--- src/rtl/reg_bus_pkg.sv ---
// Shared types and defaults for the register-bus master.
// REG_BUS_WR_VERIFY_EN adds the write-verify readback states.
package reg_bus_pkg;

  localparam int unsigned DATA_W_DEF = 32;
  localparam int unsigned SEL_W_DEF  = 1;

  typedef enum logic {
    OP_READ  = 1'b0,
    OP_WRITE = 1'b1
  } op_e;

  typedef logic [2:0] state_t;

  localparam state_t StIdle    = 3'd0;
  localparam state_t StDrive   = 3'd1;
  localparam state_t StRdWait  = 3'd2;
  localparam state_t StResp    = 3'd3;
`ifdef REG_BUS_WR_VERIFY_EN
  localparam state_t StVrdDrive = 3'd4;
  localparam state_t StVrdWait  = 3'd5;
`endif

  typedef struct packed {
    logic [DATA_W_DEF-1:0] rdata;
    logic                  err;
  } rsp_t;

endpackage

--- src/rtl/reg_bus_lat_counter.sv ---
// Read-latency down-counter: load with LAT, count while enabled, done in the last wait cycle.
module reg_bus_lat_counter #(
  parameter int unsigned LAT = 1
) (
  input  logic clk_i,
  input  logic rst_i,
  input  logic load_i,
  input  logic en_i,
  output logic done_o
);

  localparam int unsigned CntW = $clog2(LAT + 1);

  logic [CntW-1:0] cnt_q, cnt_d;

  always_comb begin
    cnt_d = cnt_q;
    if (load_i) begin
      cnt_d = CntW'(LAT);
    end else if (en_i && (cnt_q != '0)) begin
      cnt_d = cnt_q - CntW'(1);
    end
  end

  assign done_o = en_i && (cnt_q == CntW'(1));

  always_ff @(posedge clk_i) begin
    if (rst_i) begin
      cnt_q <= '0;
    end else begin
      cnt_q <= cnt_d;
    end
  end

endmodule

--- src/rtl/reg_bus_master.sv ---
// Single-outstanding initiator for the register-slave bus.
// Define REG_BUS_WR_VERIFY_EN to read back every legal write and flag mismatches.
module reg_bus_master
  import reg_bus_pkg::*;
#(
  parameter int unsigned DATA_W   = DATA_W_DEF,
  parameter int unsigned SEL_W    = SEL_W_DEF,
  parameter int unsigned NUM_REGS = 2,
  parameter int unsigned RD_LAT   = 1
) (
  input  logic              clk,
  input  logic              rst,
  input  logic              cmd_valid,
  output logic              cmd_ready,
  input  logic              cmd_write,
  input  logic [SEL_W-1:0]  cmd_sel,
  input  logic [DATA_W-1:0] cmd_wdata,
  output logic              rsp_valid,
  input  logic              rsp_ready,
  output logic [DATA_W-1:0] rsp_rdata,
  output logic              rsp_err,
  output logic              bus_rw,
  output logic [SEL_W-1:0]  bus_sel,
  output logic [DATA_W-1:0] bus_wdata,
  output logic              bus_oe,
  input  logic [DATA_W-1:0] bus_rdata,
  output logic [15:0]       txn_cnt
);

  state_t            state_q, state_d;
  op_e               op_q, op_d;
  logic              bus_rw_q, bus_rw_d;
  logic              bus_oe_q, bus_oe_d;
  logic [SEL_W-1:0]  bus_sel_q, bus_sel_d;
  logic [DATA_W-1:0] bus_wdata_q, bus_wdata_d;
  logic              rsp_valid_q, rsp_valid_d;
  logic [DATA_W-1:0] rsp_rdata_q, rsp_rdata_d;
  logic              rsp_err_q, rsp_err_d;
  logic [15:0]       txn_cnt_q, txn_cnt_d;

  logic cnt_load, cnt_en, cnt_done;
  logic cmd_legal;

  assign cmd_legal = 32'(cmd_sel) < NUM_REGS;

  reg_bus_lat_counter #(
    .LAT(RD_LAT)
  ) u_lat_counter (
    .clk_i (clk),
    .rst_i (rst),
    .load_i(cnt_load),
    .en_i  (cnt_en),
    .done_o(cnt_done)
  );

  always_comb begin
    state_d     = state_q;
    op_d        = op_q;
    bus_rw_d    = 1'b0;
    bus_oe_d    = 1'b0;
    bus_sel_d   = bus_sel_q;
    bus_wdata_d = bus_wdata_q;
    rsp_valid_d = rsp_valid_q;
    rsp_rdata_d = rsp_rdata_q;
    rsp_err_d   = rsp_err_q;
    txn_cnt_d   = txn_cnt_q;
    cnt_load    = 1'b0;
    cnt_en      = 1'b0;

    case (state_q)
      StIdle: begin
        if (cmd_valid) begin
          op_d = op_e'(cmd_write);
          if (cmd_legal) begin
            state_d   = StDrive;
            bus_sel_d = cmd_sel;
            if (cmd_write) begin
              bus_rw_d    = 1'b1;
              bus_oe_d    = 1'b1;
              bus_wdata_d = cmd_wdata;
            end
          end else begin
            // Illegal select answers immediately and never touches the bus.
            state_d     = StResp;
            rsp_valid_d = 1'b1;
            rsp_err_d   = 1'b1;
            rsp_rdata_d = '0;
          end
        end
      end

      StDrive: begin
        if (op_q == OP_WRITE) begin
`ifdef REG_BUS_WR_VERIFY_EN
          state_d = StVrdDrive;
`else
          state_d     = StResp;
          rsp_valid_d = 1'b1;
          rsp_err_d   = 1'b0;
          rsp_rdata_d = '0;
`endif
        end else begin
          state_d  = StRdWait;
          cnt_load = 1'b1;
        end
      end

      StRdWait: begin
        cnt_en = 1'b1;
        if (cnt_done) begin
          state_d     = StResp;
          rsp_valid_d = 1'b1;
          rsp_err_d   = 1'b0;
          rsp_rdata_d = bus_rdata;
        end
      end

`ifdef REG_BUS_WR_VERIFY_EN
      StVrdDrive: begin
        state_d  = StVrdWait;
        cnt_load = 1'b1;
      end

      StVrdWait: begin
        cnt_en = 1'b1;
        if (cnt_done) begin
          state_d     = StResp;
          rsp_valid_d = 1'b1;
          rsp_rdata_d = bus_rdata;
          rsp_err_d   = (bus_rdata != bus_wdata_q);
        end
      end
`endif

      StResp: begin
        if (rsp_ready) begin
          state_d     = StIdle;
          rsp_valid_d = 1'b0;
          txn_cnt_d   = txn_cnt_q + 16'd1;
        end
      end

      default: state_d = StIdle;
    endcase
  end

  always_ff @(posedge clk) begin
    if (rst) begin
      state_q     <= StIdle;
      op_q        <= OP_READ;
      bus_rw_q    <= 1'b0;
      bus_oe_q    <= 1'b0;
      bus_sel_q   <= '0;
      bus_wdata_q <= '0;
      rsp_valid_q <= 1'b0;
      rsp_rdata_q <= '0;
      rsp_err_q   <= 1'b0;
      txn_cnt_q   <= 16'd0;
    end else begin
      state_q     <= state_d;
      op_q        <= op_d;
      bus_rw_q    <= bus_rw_d;
      bus_oe_q    <= bus_oe_d;
      bus_sel_q   <= bus_sel_d;
      bus_wdata_q <= bus_wdata_d;
      rsp_valid_q <= rsp_valid_d;
      rsp_rdata_q <= rsp_rdata_d;
      rsp_err_q   <= rsp_err_d;
      txn_cnt_q   <= txn_cnt_d;
    end
  end

  assign cmd_ready = (state_q == StIdle) && !rst;
  assign rsp_valid = rsp_valid_q;
  assign rsp_rdata = rsp_rdata_q;
  assign rsp_err   = rsp_err_q;
  assign bus_rw    = bus_rw_q;
  assign bus_oe    = bus_oe_q;
  assign bus_sel   = bus_sel_q;
  assign bus_wdata = bus_wdata_q;
  assign txn_cnt   = txn_cnt_q;

endmodule

--- config.mk ---
export PLATFORM = ihp-sg13g2
export DESIGN_NAME = reg_bus_master
export DESIGN_NICKNAME = d
export VERILOG_FILES = /design/src/rtl/reg_bus_pkg.sv /design/src/rtl/reg_bus_lat_counter.sv /design/src/rtl/reg_bus_master.sv
export SDC_FILE = /design/constraint.sdc
export NUM_CORES = 1
export LEC_CHECK = 0
export CORE_MARGIN = 20
export CORE_UTILIZATION = 50
export CTS_BUF_LIST = sg13g2_buf_4 sg13g2_buf_8
export CTS_CLUSTER_DIAMETER = 150
export DETAILED_ROUTE_END_ITERATION = 10
export DONT_BUFFER_PORTS = 1
export PLACE_DENSITY = 0.68
export SYNTH_ARGS = -nofsm -noshare
export SYNTH_HDL_FRONTEND = slang
export SYNTH_SLANG_ARGS = --single-unit
--- constraint.sdc ---
create_clock -name clk -period 2.1 [get_ports clk]
set_clock_uncertainty 0.15 [all_clocks]
set_input_delay 0.105 -clock clk [delete_from_list [all_inputs] [get_ports clk]]
set_output_delay 0.105 -clock clk [all_outputs]
set_load 0.005 [all_outputs]
# ---- Word level (Yosys, flattened, before mapping)
# Cells that the tools add are included.
# W data, S select, Z words.
dict set report word_totals {
  regBits 89
  out_inout_bits 86
}
dict set report op_classes {
  addsub 2
  eq_ne 7
  n_mux 21
  n_bitwise 2
  n_reduce_logical 14
}
# op count
set ops {}
lappend ops {{$mux W32} 2}
lappend ops {{$pmux W32 S2} 1}
lappend ops {{$add A16 B1 Y16 const B} 1}
lappend ops {{$mux W1} 12}
lappend ops {{$pmux W3 S4} 1}
lappend ops {{$mux W3} 3}
lappend ops {{$reduce_and A3 Y1} 3}
lappend ops {{$ne A2 B2 Y1 const B} 4}
lappend ops {{$eq A3 B2 Y1 const B} 2}
lappend ops {{$reduce_and A2 Y1} 2}
lappend ops {{$reduce_and A4 Y1} 1}
lappend ops {{$reduce_bool A2 Y1} 2}
lappend ops {{$eq A3 B1 Y1 const B} 1}
lappend ops {{$logic_not A3 Y1} 1}
lappend ops {{$pmux W1 S3} 1}
lappend ops {{$reduce_bool A3 Y1} 1}
lappend ops {{$reduce_or A3 Y1} 1}
lappend ops {{$logic_and A1 B1 Y1} 2}
lappend ops {{$not A1 Y1} 2}
lappend ops {{$pmux W1 S2} 1}
lappend ops {{$logic_not A1 Y1} 1}
lappend ops {{$sub A1 B1 Y1 const B} 1}

# ---- Logic depth before layout (Yosys ltp)
# Gate-level depths: netlist (run 1).
dict set report logic_depth {
  word_depth 5
  ltp_mapped 7
  depth_no_buf 4
}

# ---- Hierarchy
# A second synthesis (run 1) with hierarchy kept.
dict set report hier_totals {
  hier_cells 371
  hier_area_um2 6949.7
}
# mod instances cells_each area_per_inst_um2 seq_area_each_um2
set by_module_without_submodules {}
lappend by_module_without_submodules {reg_bus_master 1 365 6855.4 4213.0}
lappend by_module_without_submodules {reg_bus_lat_counter 1 6 94.3 49.0}

# ---- Least setup slack after synthesis (run 1)
# No wires, ideal clock.
dict set report synth_path {
  path_type {register to register}
  from {register txn_cnt_q[4] (netlist: txn_cnt[4])}
  to {register txn_cnt_q[15] (netlist: txn_cnt[15])}
  arrival_ns 0.922
  setup_slack_ns 0.910
  stages_incl_launch_ff 5
  n_path_buf 0
  synth_period_minus_slack_ns 1.190
  cell_sequence {dfrbpq_1 > nand4_1 > nor4_2 > nand3_1 > mux2_1}
}
dict set report synth_between {
  elab_chain_len 1
}
# element line_no
set synth_lines {}
lappend synth_lines {{from (decl)} reg_bus_master.sv:39} ;# logic [15:0] txn_cnt_q, txn_cnt_d;
lappend synth_lines {{from (signal assigned)} reg_bus_master.sv:169} ;# txn_cnt_q <= txn_cnt_d;
lappend synth_lines {{$add A16 B1 Y16} reg_bus_master.sv:139} ;# txn_cnt_d = txn_cnt_q + 16'd1;
# Every way passes these cells.
# A chain may end at the register's enable or synchronous reset.

# ---- Worst setup path in the final report (run 1)
dict set report layout_path {
  from {register state_q[0]}
  to {register rsp_rdata_q[6] (netlist: rsp_rdata[6])}
}
dict set report layout_between {
  elab_chain_len 5
  elab_cells_between_ends 9
}
# element line_no
set layout_lines {}
lappend layout_lines {{from (decl)} reg_bus_master.sv:30} ;# state_t state_q, state_d;
lappend layout_lines {{from (signal assigned)} reg_bus_master.sv:149} ;# state_q <= StIdle;
lappend layout_lines {{from (signal assigned)} reg_bus_master.sv:160} ;# state_q <= state_d;
lappend layout_lines {{$eq A3 B2 Y1} reg_bus_master.sv:70} ;# case (state_q)
lappend layout_lines {{$mux W1} reg_bus_master.sv:70}
lappend layout_lines {{$logic_and A1 B1 Y1} reg_bus_lat_counter.sv:25} ;# assign done_o = en_i && (cnt_q == CntW'(1));
lappend layout_lines {{$ne A2 B2 Y1 (no source line)} --}
lappend layout_lines {{$reduce_and A3 Y1 (no source line)} --}
lappend layout_lines {{to (signal assigned)} reg_bus_master.sv:167} ;# rsp_rdata_q <= rsp_rdata_d;
lappend layout_lines {{to (decl)} reg_bus_master.sv:37} ;# logic [DATA_W-1:0] rsp_rdata_q, rsp_rdata_d;
# Several ways; a longest one is shown, not always the timed one.

==> results of run 1 <==
power groups by stage:
stage	Combinational [mW]	Sequential [mW]	Clock, mW
detailed placement	0.0976	2.36	0
global placement	0.0939	2.35	0
CTS	0.205	2.33	1.03
floorplan	0.105	2.34	0
global route	0.240	2.33	1.09
finish	0.220	2.33	1.01
kinds of logic after synthesis:
kind of cell / count (synthesis) / synth area share, %
buffers and inverters: 34 / 4.76
AOI/OAI and AO/OA: 71 / 10.4
muxes: 2 / 0.532
other: 2 / 0.213
and+or+nand+nor: 160 / 18.6
DFF: 87 / 62.5
xor gates and xnor gates: 14 / 2.98
registers in the layout, summed over array words and instances, names as in the netlist:
name / flops
rsp_valid: 1
txn_cnt: 16
bus_wdata: 32
op_q: 1
rsp_rdata: 32
state_q: 2
u_lat_counter.cnt_q: 1
bus_sel: 1
bus_oe: 1
routing by layer:
| layer | global-route usage (%) | vias up | share of wire (%) | wire length [µm] |
|---|---|---|---|---|
| Metal5 | 0 | - | 0 | 0 |
| Metal4 | 0 | 0 | 2.9 | 468 |
| Metal3 | 12.5 | 89 | 43 | 7080 |
| Metal2 | 23.3 | 1485 | 54 | 8810 |
| Metal1 | - | 1610 | - | - |
cells in the final DEF (no fill, tap or decap), drive strengths merged:
| cell type | Yosys | layout |
|---|---|---|
| dfrbpq | 87 | 87 |
| tiehi | 1 | 87 |
| dlygate4sd3 | 0 | 75 |
| nand2 | 71 | 71 |
| nor2 | 55 | 55 |
| buf | 30 | 51 |
| a21oi | 36 | 36 |
| a22oi | 34 | 34 |
| inv | 4 | 13 |
| xnor2 | 11 | 11 |
| nand3 | 7 | 7 |
| nor4 | 7 | 7 |
| nand4 | 6 | 6 |
| nor2b | 4 | 4 |
| and2 | 3 | 3 |
| xor2 | 3 | 3 |
| nor3 | 2 | 2 |
| mux2 | 2 | 2 |
| and3 | 1 | 1 |
| and4 | 1 | 1 |
| nand3b | 1 | 1 |
| nand2b | 1 | 1 |
| or2 | 1 | 1 |
| a221oi | 1 | 1 |
| tielo | 1 | 1 |
how the worst max path moves through the flow:
stage / from / to / slack [ns] / cells past startpoint
2_1_floorplan: txn_cnt[4] / txn_cnt[15] / 0.91 / 4
3_3_place_gp: state_q[0] / rsp_rdata[2] / 0.59 / 7
3_5_place_dp: state_q[0] / rsp_rdata[7] / 0.53 / 7
4_1_cts: rst / state_q[1] / 0.23 / 3
5_1_grt: state_q[0] / rsp_rdata[3] / 0.38 / 7
6_report: state_q[0] / rsp_rdata[6] / 0.47 / 7
critical path, delay by kind of cell (launching register included):
kind	cells	cell delay, ns
buffers and inverters	3	0.54
AO/OA/AOI/OAI	2	0.43
flip-flops	1	0.19
AND/OR/NAND/NOR	2	0.19
cell type report:
cell class	count	area, µm²	share of cell area [%]
Sequential cell	87	4260	47.1
Multi-Input combinational cell	247	2220	24.5
Timing Repair Buffer	109	1470	16.3
Tie cell	88	639	7.05
Clock buffer	17	392	4.33
Clock inverter	9	49.0	0.541
Inverter	4	21.8	0.240
what timing repair did:
action                     in CTS  in global routing
hold endpoints to repair       87                  0
hold buffers                   75                  0
setup endpoints to repair       0                  0
cells in the mapped netlist:
cell and count:
a21oi_1 36, a221oi_1 1, a22oi_1 34, and2_1 3
and3_1 1, and4_1 1, buf_1 18, buf_2 7
buf_4 1, buf_8 4, dfrbpq_1 87, inv_1 4
mux2_1 2, nand2_1 71, nand2b_1 1, nand3_1 7
nand3b_1 1, nand4_1 6, nor2_1 55, nor2b_1 4
nor3_1 2, nor4_1 6, nor4_2 1, or2_1 1
tiehi 1, tielo 1, xnor2_1 11, xor2_1 3
metrics by stage:
stage / std cells / worst slack [ns] / hold WS (ns)
after floorplan: 456 / 0.910 / 0.0608
after global placement: 445 / 0.588 / 0.0433
after detailed placement: 445 / 0.527 / 0.0463
after CTS: 546 / 0.229 / 0.0400
after global routing: 561 / 0.379 / 0.0751
final: 561 / 0.467 / 0.0633
==> results_dict.tcl, run 1 <==
set metrics [dict create \
    status "finished, violations left" \
    violations "fanout limit" \
    port_buffers 0 \
    drc_errors 0 \
    finalCritPeriodShare_pct 77.8 \
    rr_endpoint "rsp_rdata[6]" \
    final_layout_size_suffix_gt1_share_pct 3.39 \
    cp_max_fo 8 \
    holdPathEnd "bus_wdata[30]" \
    reg2reg_slack_ns 0.47 \
    cp_slowest_cell "a22oi_1" \
    setup_viol 0 \
    r2r_cells 7 \
    synth_top_area_cell "dfrbpq_1" \
    grt_pass1_wl_um 23000 \
    cts_buffer_depth 2 \
    hold_violations 0 \
    endpoint_kind "flip-flop" \
    rows 30 \
    r2r_start "state_q[0]" \
    placed_area_um2 7280 \
    dieArea_um2 24600 \
    num-fill-cells 591 \
    worstSetupPathType "reg -> reg" \
    relSlewSlack_pct 84.4 \
    min_path_cells 4 \
    cp.required_ns 2.15 \
    ctsResizeCount 0 \
    cts_buffers 17 \
    clkLatencyLatePin_ns 0.33 \
    cts.htree.levels 4 \
    switchingPower_mw 0.559 \
    drv_cap 0 \
    core_area_um2 13200 \
    grt_max_degree 90 \
    synthDistinctLibCells 28 \
    slowest_delay_ns 0.32 \
    drv_fanout 1 \
    power_density_nw_per_um2 393 \
    vias 3184 \
    grt_util_all_layers_pct 8.63 \
    worstPathCellList "buf_1, and2_1, a22oi_1, buf_2, buf_1, a22oi_1, nor2_1" \
    rsz0062_at_grt "false" \
    area_delta_synth_final_pct 32.8 \
    p_sw_share_pct 15.7 \
    yosysSeqAreaShare_pct 62.5 \
    hp-start "cmd_write" \
    tritoncts "built" \
    drt.antenna.violating_nets 0 \
    ios 156 \
    start_util_pct 51.6 \
    num_tap_cells 0 \
    tns_ns 0 \
    fin_util_pct 68.5 \
    clockPowerShare_pct 28.4 \
    final_nets 624 \
    die_h_um 157 \
    cts_sinks 87 \
    synth_top_cell_area_share_pct 62.5 \
    die_x_um 157 \
    p_int_mw 3.00 \
    clkSlewWorstSetupHoldPaths_ns 0.03 \
    grt_pass1_vias 3007 \
    yosysWarnings 1 \
    hold_class "in -> reg" \
    crit_path_start_kind "flip-flop" \
    wl_um 16400 \
    cts_setup_buffers 0 \
    viasPerCell 5.68 \
    dp_hpwl_um 10300 \
    antenna_found_initial 0 \
    p_comb_share_pct 6.2 \
    gp_congestion 0.546 \
    firstDrtPassIters 4 \
    p_seq_share_pct 65.5 \
    worstMarginPinSlew_ns 0.391 \
    arrival_ns 1.69 \
    fin_area_um2 9060 \
    slew_viol_final 0 \
    wire_per_inst_um 29.2 \
    drt_iter0_markers 210 \
    synth_seq_cells 87 \
    synth_area_leaders "dfrbpq_1, nand2_1, nor2_1" \
    grt_overflow 0 \
    antenna_cells 0 \
    max_clock_freq_ghz 0.612 \
    synth_area_um2 6820 \
    postSynthCellCount 370 \
    syn_area_per_cell_um2 18.4 \
    peakVddDrop_v 0.00967 \
    power_leakage_nw 323 \
    min_period_ns 1.63 \
    clk_root_buffer_cell "buf_4" \
    power_mw 3.56 \
]
(Power assumes the default switching activity.)
==> run 2: changes to the inputs <==
ABC_AREA = 1   (was default)
PLACE_DENSITY = 0.71   (was 0.68)
clock period = 1.4 ns   (was 2.1 ns; I/O delays follow)
==> results_dict.tcl, run 2 <==
set metrics [dict create \
    violations "hold timing, fanout limit, setup timing" \
    worstPathCellList "nand3_1, nor2_2, nand4_1, nor3_2, nand4_1, nor3_2, nand2_1, nand2b_1, nor2b_1" \
    drt.antenna.violating_nets 0 \
    final_nets 657 \
    drv_fanout 1 \
    wl_um 16000 \
    cts_buffers 17 \
    grt_pass1_wl_um 22800 \
    synthDistinctLibCells 18 \
    antenna_cells 0 \
    yosysWarnings 1 \
    peakVddDrop_v 0.00524 \
    yosysSeqAreaShare_pct 65.4 \
    detailroute.wirelength.metal3_um 6430 \
    grt_pass1_vias 3086 \
    tritoncts "built" \
    worstMarginPinSlew_ns 0.191 \
    slew_viol_final 0 \
    drt_iter0_markers 126 \
    max_clock_freq_ghz 0.665 \
    slowest_delay_ns 0.19 \
    num_tap_cells 0 \
    grt_overflow 0 \
    worstSetupPathType "reg -> reg" \
    cp_max_fo 3 \
    min_period_ns 1.50 \
    grt_util_all_layers_pct 8.70 \
    critPathTopFamily "simple AND/OR/NAND/NOR gates" \
    power_mw 5.46 \
    setup_viol 6 \
    layout_common_cells "tiehi, dfrbpq_1, dlygate4sd3_1" \
    hold_class "in -> reg" \
    antenna_found_initial 0 \
    synth_ff_type "dfrbpq_1" \
    layout_commonest_cell "tiehi" \
    wl_metal2_um 9240 \
    power_leakage_nw 267 \
    gp_congestion 0.557 \
    syn_area_per_cell_um2 17.9 \
    core_area_um2 12500 \
    cts_buffer_depth 2 \
    start_util_pct 52.2 \
    firstDrtPassIters 4 \
    viasPerCell 5.30 \
    synth_top_area_cell "dfrbpq_1" \
    fin_ws_ns -0.104 \
    postSynthCellCount 363 \
    synth_area_um2 6520 \
    arrival_ns 1.57 \
    clkSlewWorstSetupHoldPaths_ns 0.04 \
    clk_root_buffer_cell "buf_4" \
    synth_area_leaders "dfrbpq_1, nor2_1, a22oi_1" \
    relSlewSlack_pct 92.4 \
    cts.htree.levels 4 \
    metal4WireLength_um 376 \
    synth_seq_cells 87 \
    rsz0062_at_grt "true" \
    cp_slowest_cell "dfrbpq_2" \
    port_buffers 0 \
    dp_hpwl_um 10500 \
    final_layout_size_suffix_gt1_share_pct 6.17 \
    status "finished, violations left" \
    tns_ns -0.325 \
    ios 156 \
    drv_cap 0 \
    synth_commonest_cells "dfrbpq_1, nor2_1, inv_1" \
    power_density_nw_per_um2 586 \
    path_buf_inv 0 \
    clkLatencyLatePin_ns 0.33 \
    crit_path_start_kind "flip-flop" \
    wire_per_inst_um 26.7 \
    cts_sinks 87 \
    die_h_um 154 \
    hold_violations 1 \
    finalCritPeriodShare_pct 107 \
    endpoint_kind "flip-flop" \
    synth_most_common_cell "dfrbpq_1" \
    area_delta_synth_final_pct 43.0 \
    cp.required_ns 1.46 \
    dieArea_um2 23800 \
    vias 3179 \
    num-fill-cells 506 \
    synth_top_cell_area_share_pct 65.4 \
    rows 29 \
    die_x_um 154 \
    drc_errors 0 \
    hold_slack_ns -0.00235 \
    grt_max_degree 46 \
]
run 2: timing repair:
action | 4_1_cts | 5_1_grt
endpoints found under the hold margin | 85 | 5
hold buffers | 79 | 5
endpoints found under the setup margin | 4 | 32
setup buffers | 4 | 6
pin swaps | 2 | 2
resized for setup | 0 | 11
run 2: worst paths after layout:
path | from | end | slack [ns] | cells after the start
min reg2reg | bus_wdata[11] | bus_wdata[11] | 0.15 | 2
max | state_q[0] | txn_cnt[15] | -0.10 | 9
min | rsp_ready | txn_cnt[8] | -0.002 | 7
max reg2reg | state_q[0] | txn_cnt[15] | -0.10 | 9
run 2: metal layers:
metal / track usage [%] / part of all wire, % / up-vias
Metal1: - / - / 1654
Metal2: 23.9 / 58 / 1462
Metal3: 12.2 / 40 / 63
Metal4: 0.310 / 2.3 / 0
Metal5: 0 / 0 / -
run 2: worst reg2reg max path, stage delays in order (launching register included):
cell and delay [ns]:
dfrbpq_2 0.19, nand3_1 0.11, nor2_2 0.08, nand4_1 0.16, nor3_2 0.11, nand4_1 0.18, nor3_2 0.13, nand2_1 0.11
nand2b_1 0.07, nor2b_1 0.10
run 2: layout make-up:
type	instances	area, µm²	area share, %
clock buffers	17	392	4.21
repair buffers	144	1860	19.9
clock inverters	15	81.6	0.877
inverters	45	245	2.63
multi-input cells	204	1840	19.7
flip-flops and latches	87	4270	45.8
tie cells	88	639	6.86
run 2: per-stage QoR:
stage / std cells / setup slack (ns) / hold WS [ns] / instance area, µm² / util (%)
after floorplan: 449 / -0.113 / 0.0484 / 7140 / -
after global placement: 468 / -0.0222 / -0.00637 / 7330 / 58.8
after detailed placement: 468 / -0.0723 / -0.00763 / 7330 / 58.8
after CTS: 583 / -0.0781 / -0.215 / 9120 / 73.1
after global routing: 600 / -0.249 / 0.00301 / 9320 / 74.7
final: 600 / -0.104 / -0.00235 / 9320 / 74.7
run 2: logic make-up (layout without fill, tap and decap cells):
kind of cell / Yosys count / count (layout) / share of synthesized area (%)
AOI/OAI and AO/OA: 105 / 105 / 15.5
buffers and inverters: 70 / 221 / 6.55
and+or+nand+nor: 99 / 99 / 12.3
other: 2 / 88 / 0.223
DFF: 87 / 87 / 65.4
run 2: power breakdown:
group | internal, mW | switching (mW)
logic | 0.191 | 0.178
clock network | 0.894 | 0.651
registers | 3.49 | 0.0531
==> run 3: changes to the inputs <==
RECOVER_POWER = 100   (was default)
==> results_dict.tcl, run 3 (synthesis gave the netlist of run 2 again) <==
set metrics [dict create \
    final_layout_size_suffix_gt1_share_pct 5.83 \
    crit_path_start_kind "flip-flop" \
    worstSetupPathType "reg -> reg" \
    dp_hpwl_um 10500 \
    relSlewSlack_pct 92.0 \
    rows 29 \
    wl_um 16000 \
    cp.required_ns 1.46 \
    fin_ws_ns -0.104 \
    grt_pass1_vias 3086 \
    cts_buffer_depth 2 \
    drt_iter0_markers 131 \
    cp_max_fo 3 \
    drv_cap 0 \
    grtUsagemetal2_pct 23.9 \
    drv_fanout 1 \
    power_leakage_nw 268 \
    cts.htree.levels 4 \
    min_period_ns 1.50 \
    core_area_um2 12500 \
    slew_viol_final 0 \
    finalCritPeriodShare_pct 107 \
    endpoint_kind "flip-flop" \
    metal4_usage_pct 0.310 \
    cts_sinks 87 \
    hold_class "in -> reg" \
    grt_max_degree 46 \
    layout_commonest_cell "tiehi" \
    grtUsagemetal3_pct 12.2 \
    area_delta_synth_final_pct 42.5 \
    clkSlewWorstSetupHoldPaths_ns 0.04 \
    tritoncts "built" \
    drt.antenna.violating_nets 0 \
    port_buffers 0 \
    grt_util_all_layers_pct 8.70 \
    arrival_ns 1.56 \
    die_h_um 154 \
    vias 3177 \
    antenna_cells 0 \
    final_nets 657 \
    worstMarginPinSlew_ns 0.200 \
    grt_overflow 0 \
    clk_root_buffer_cell "buf_4" \
    peakVddDrop_v 0.00523 \
    setup_viol 6 \
    drc_errors 0 \
    hold_slack_ns -0.00212 \
    num_tap_cells 0 \
    wire_per_inst_um 26.7 \
    layout_common_cells "tiehi, dfrbpq_1, dlygate4sd3_1" \
    antenna_found_initial 0 \
    power_mw 5.45 \
    viasPerCell 5.30 \
    dieArea_um2 23800 \
    ios 156 \
    firstDrtPassIters 4 \
    gp_congestion 0.557 \
    clkLatencyLatePin_ns 0.33 \
    rsz0062_at_grt "true" \
    die_x_um 154 \
    power_density_nw_per_um2 587 \
    violations "hold timing, fanout limit, setup timing" \
    grt_pass1_wl_um 22800 \
    cts_buffers 17 \
    grt_busiest_layer "Metal2" \
    hold_violations 1 \
    status "finished, violations left" \
    start_util_pct 52.2 \
    max_clock_freq_ghz 0.665 \
    fin_util_pct 74.5 \
]
-- run 3: cell types whose count changed in the layout (fill, tap and decap cells not counted) --
cell | before | now
buf_1 | 50 | 52
buf_8 | 18 | 17
buf_4 | 3 | 1
buf_2 | 7 | 8
-- run 3: final cells by class --
class                   count  area (µm²)
fillers                   510        3180
inverters                  45         245
multi-input cells         204        1840
tie cells                  88         639
clock inverters            15        81.6
clock buffers              17         392
repair buffers            144        1830
flip-flops and latches     87        4270
-- run 3: stage by stage --
stage	setup slack, ns	hold slack, ns	TNS [ns]	instances	cell area [µm²]
after floorplan	-0.113	0.0484	-0.330	449	7140
after global placement	-0.0222	-0.00637	-0.0652	468	7330
after detailed placement	-0.0723	-0.00763	-0.215	468	7330
after CTS	-0.0781	-0.215	-0.319	583	9120
after global routing	-0.249	0.00301	-3.65	600	9290
final	-0.104	-0.00212	-0.323	600	9290
-- run 3: worst max-delay path, stage by stage (launching register included) --
cell and delay (ns):
dfrbpq_2 0.19, nand3_1 0.11, nor2_2 0.08, nand4_1 0.16, nor3_2 0.11, nand4_1 0.18
nor3_2 0.13, nand2_1 0.11, nand2b_1 0.07, nor2b_1 0.10
-- run 3: repair_timing --
| item | 4_1_cts | 5_1_grt |
|---|---|---|
| setup buffers | 4 | 6 |
| setup endpoints to repair | 4 | 32 |
| hold buffers | 79 | 5 |
| endpoints found under the hold margin | 85 | 5 |
| pin swaps | 2 | 2 |
| gates cloned | 0 | 0 |
| gates resized for setup | 0 | 11 |
-- run 3: layer usage --
metal,wire [µm],share of wire (%)
Metal5,0,0
Metal4,402,2.5
Metal3,6410,40
Metal2,9230,58
-- run 3: report_power, final --
part | switching [mW] | total [mW] | internal (mW)
clock network | 0.649 | 1.54 | 0.893
registers | 0.0531 | 3.55 | 3.49
logic | 0.176 | 0.362 | 0.186
-- run 3: path summary, 6_finish.rpt --
check | start | to | slack [ns] | cells after the start
max | state_q[0] | txn_cnt[15] | -0.10 | 9
min | rsp_ready | txn_cnt[8] | -0.002 | 7
max reg2reg | state_q[0] | txn_cnt[15] | -0.10 | 9
min reg2reg | bus_wdata[13] | bus_wdata[13] | 0.15 | 2
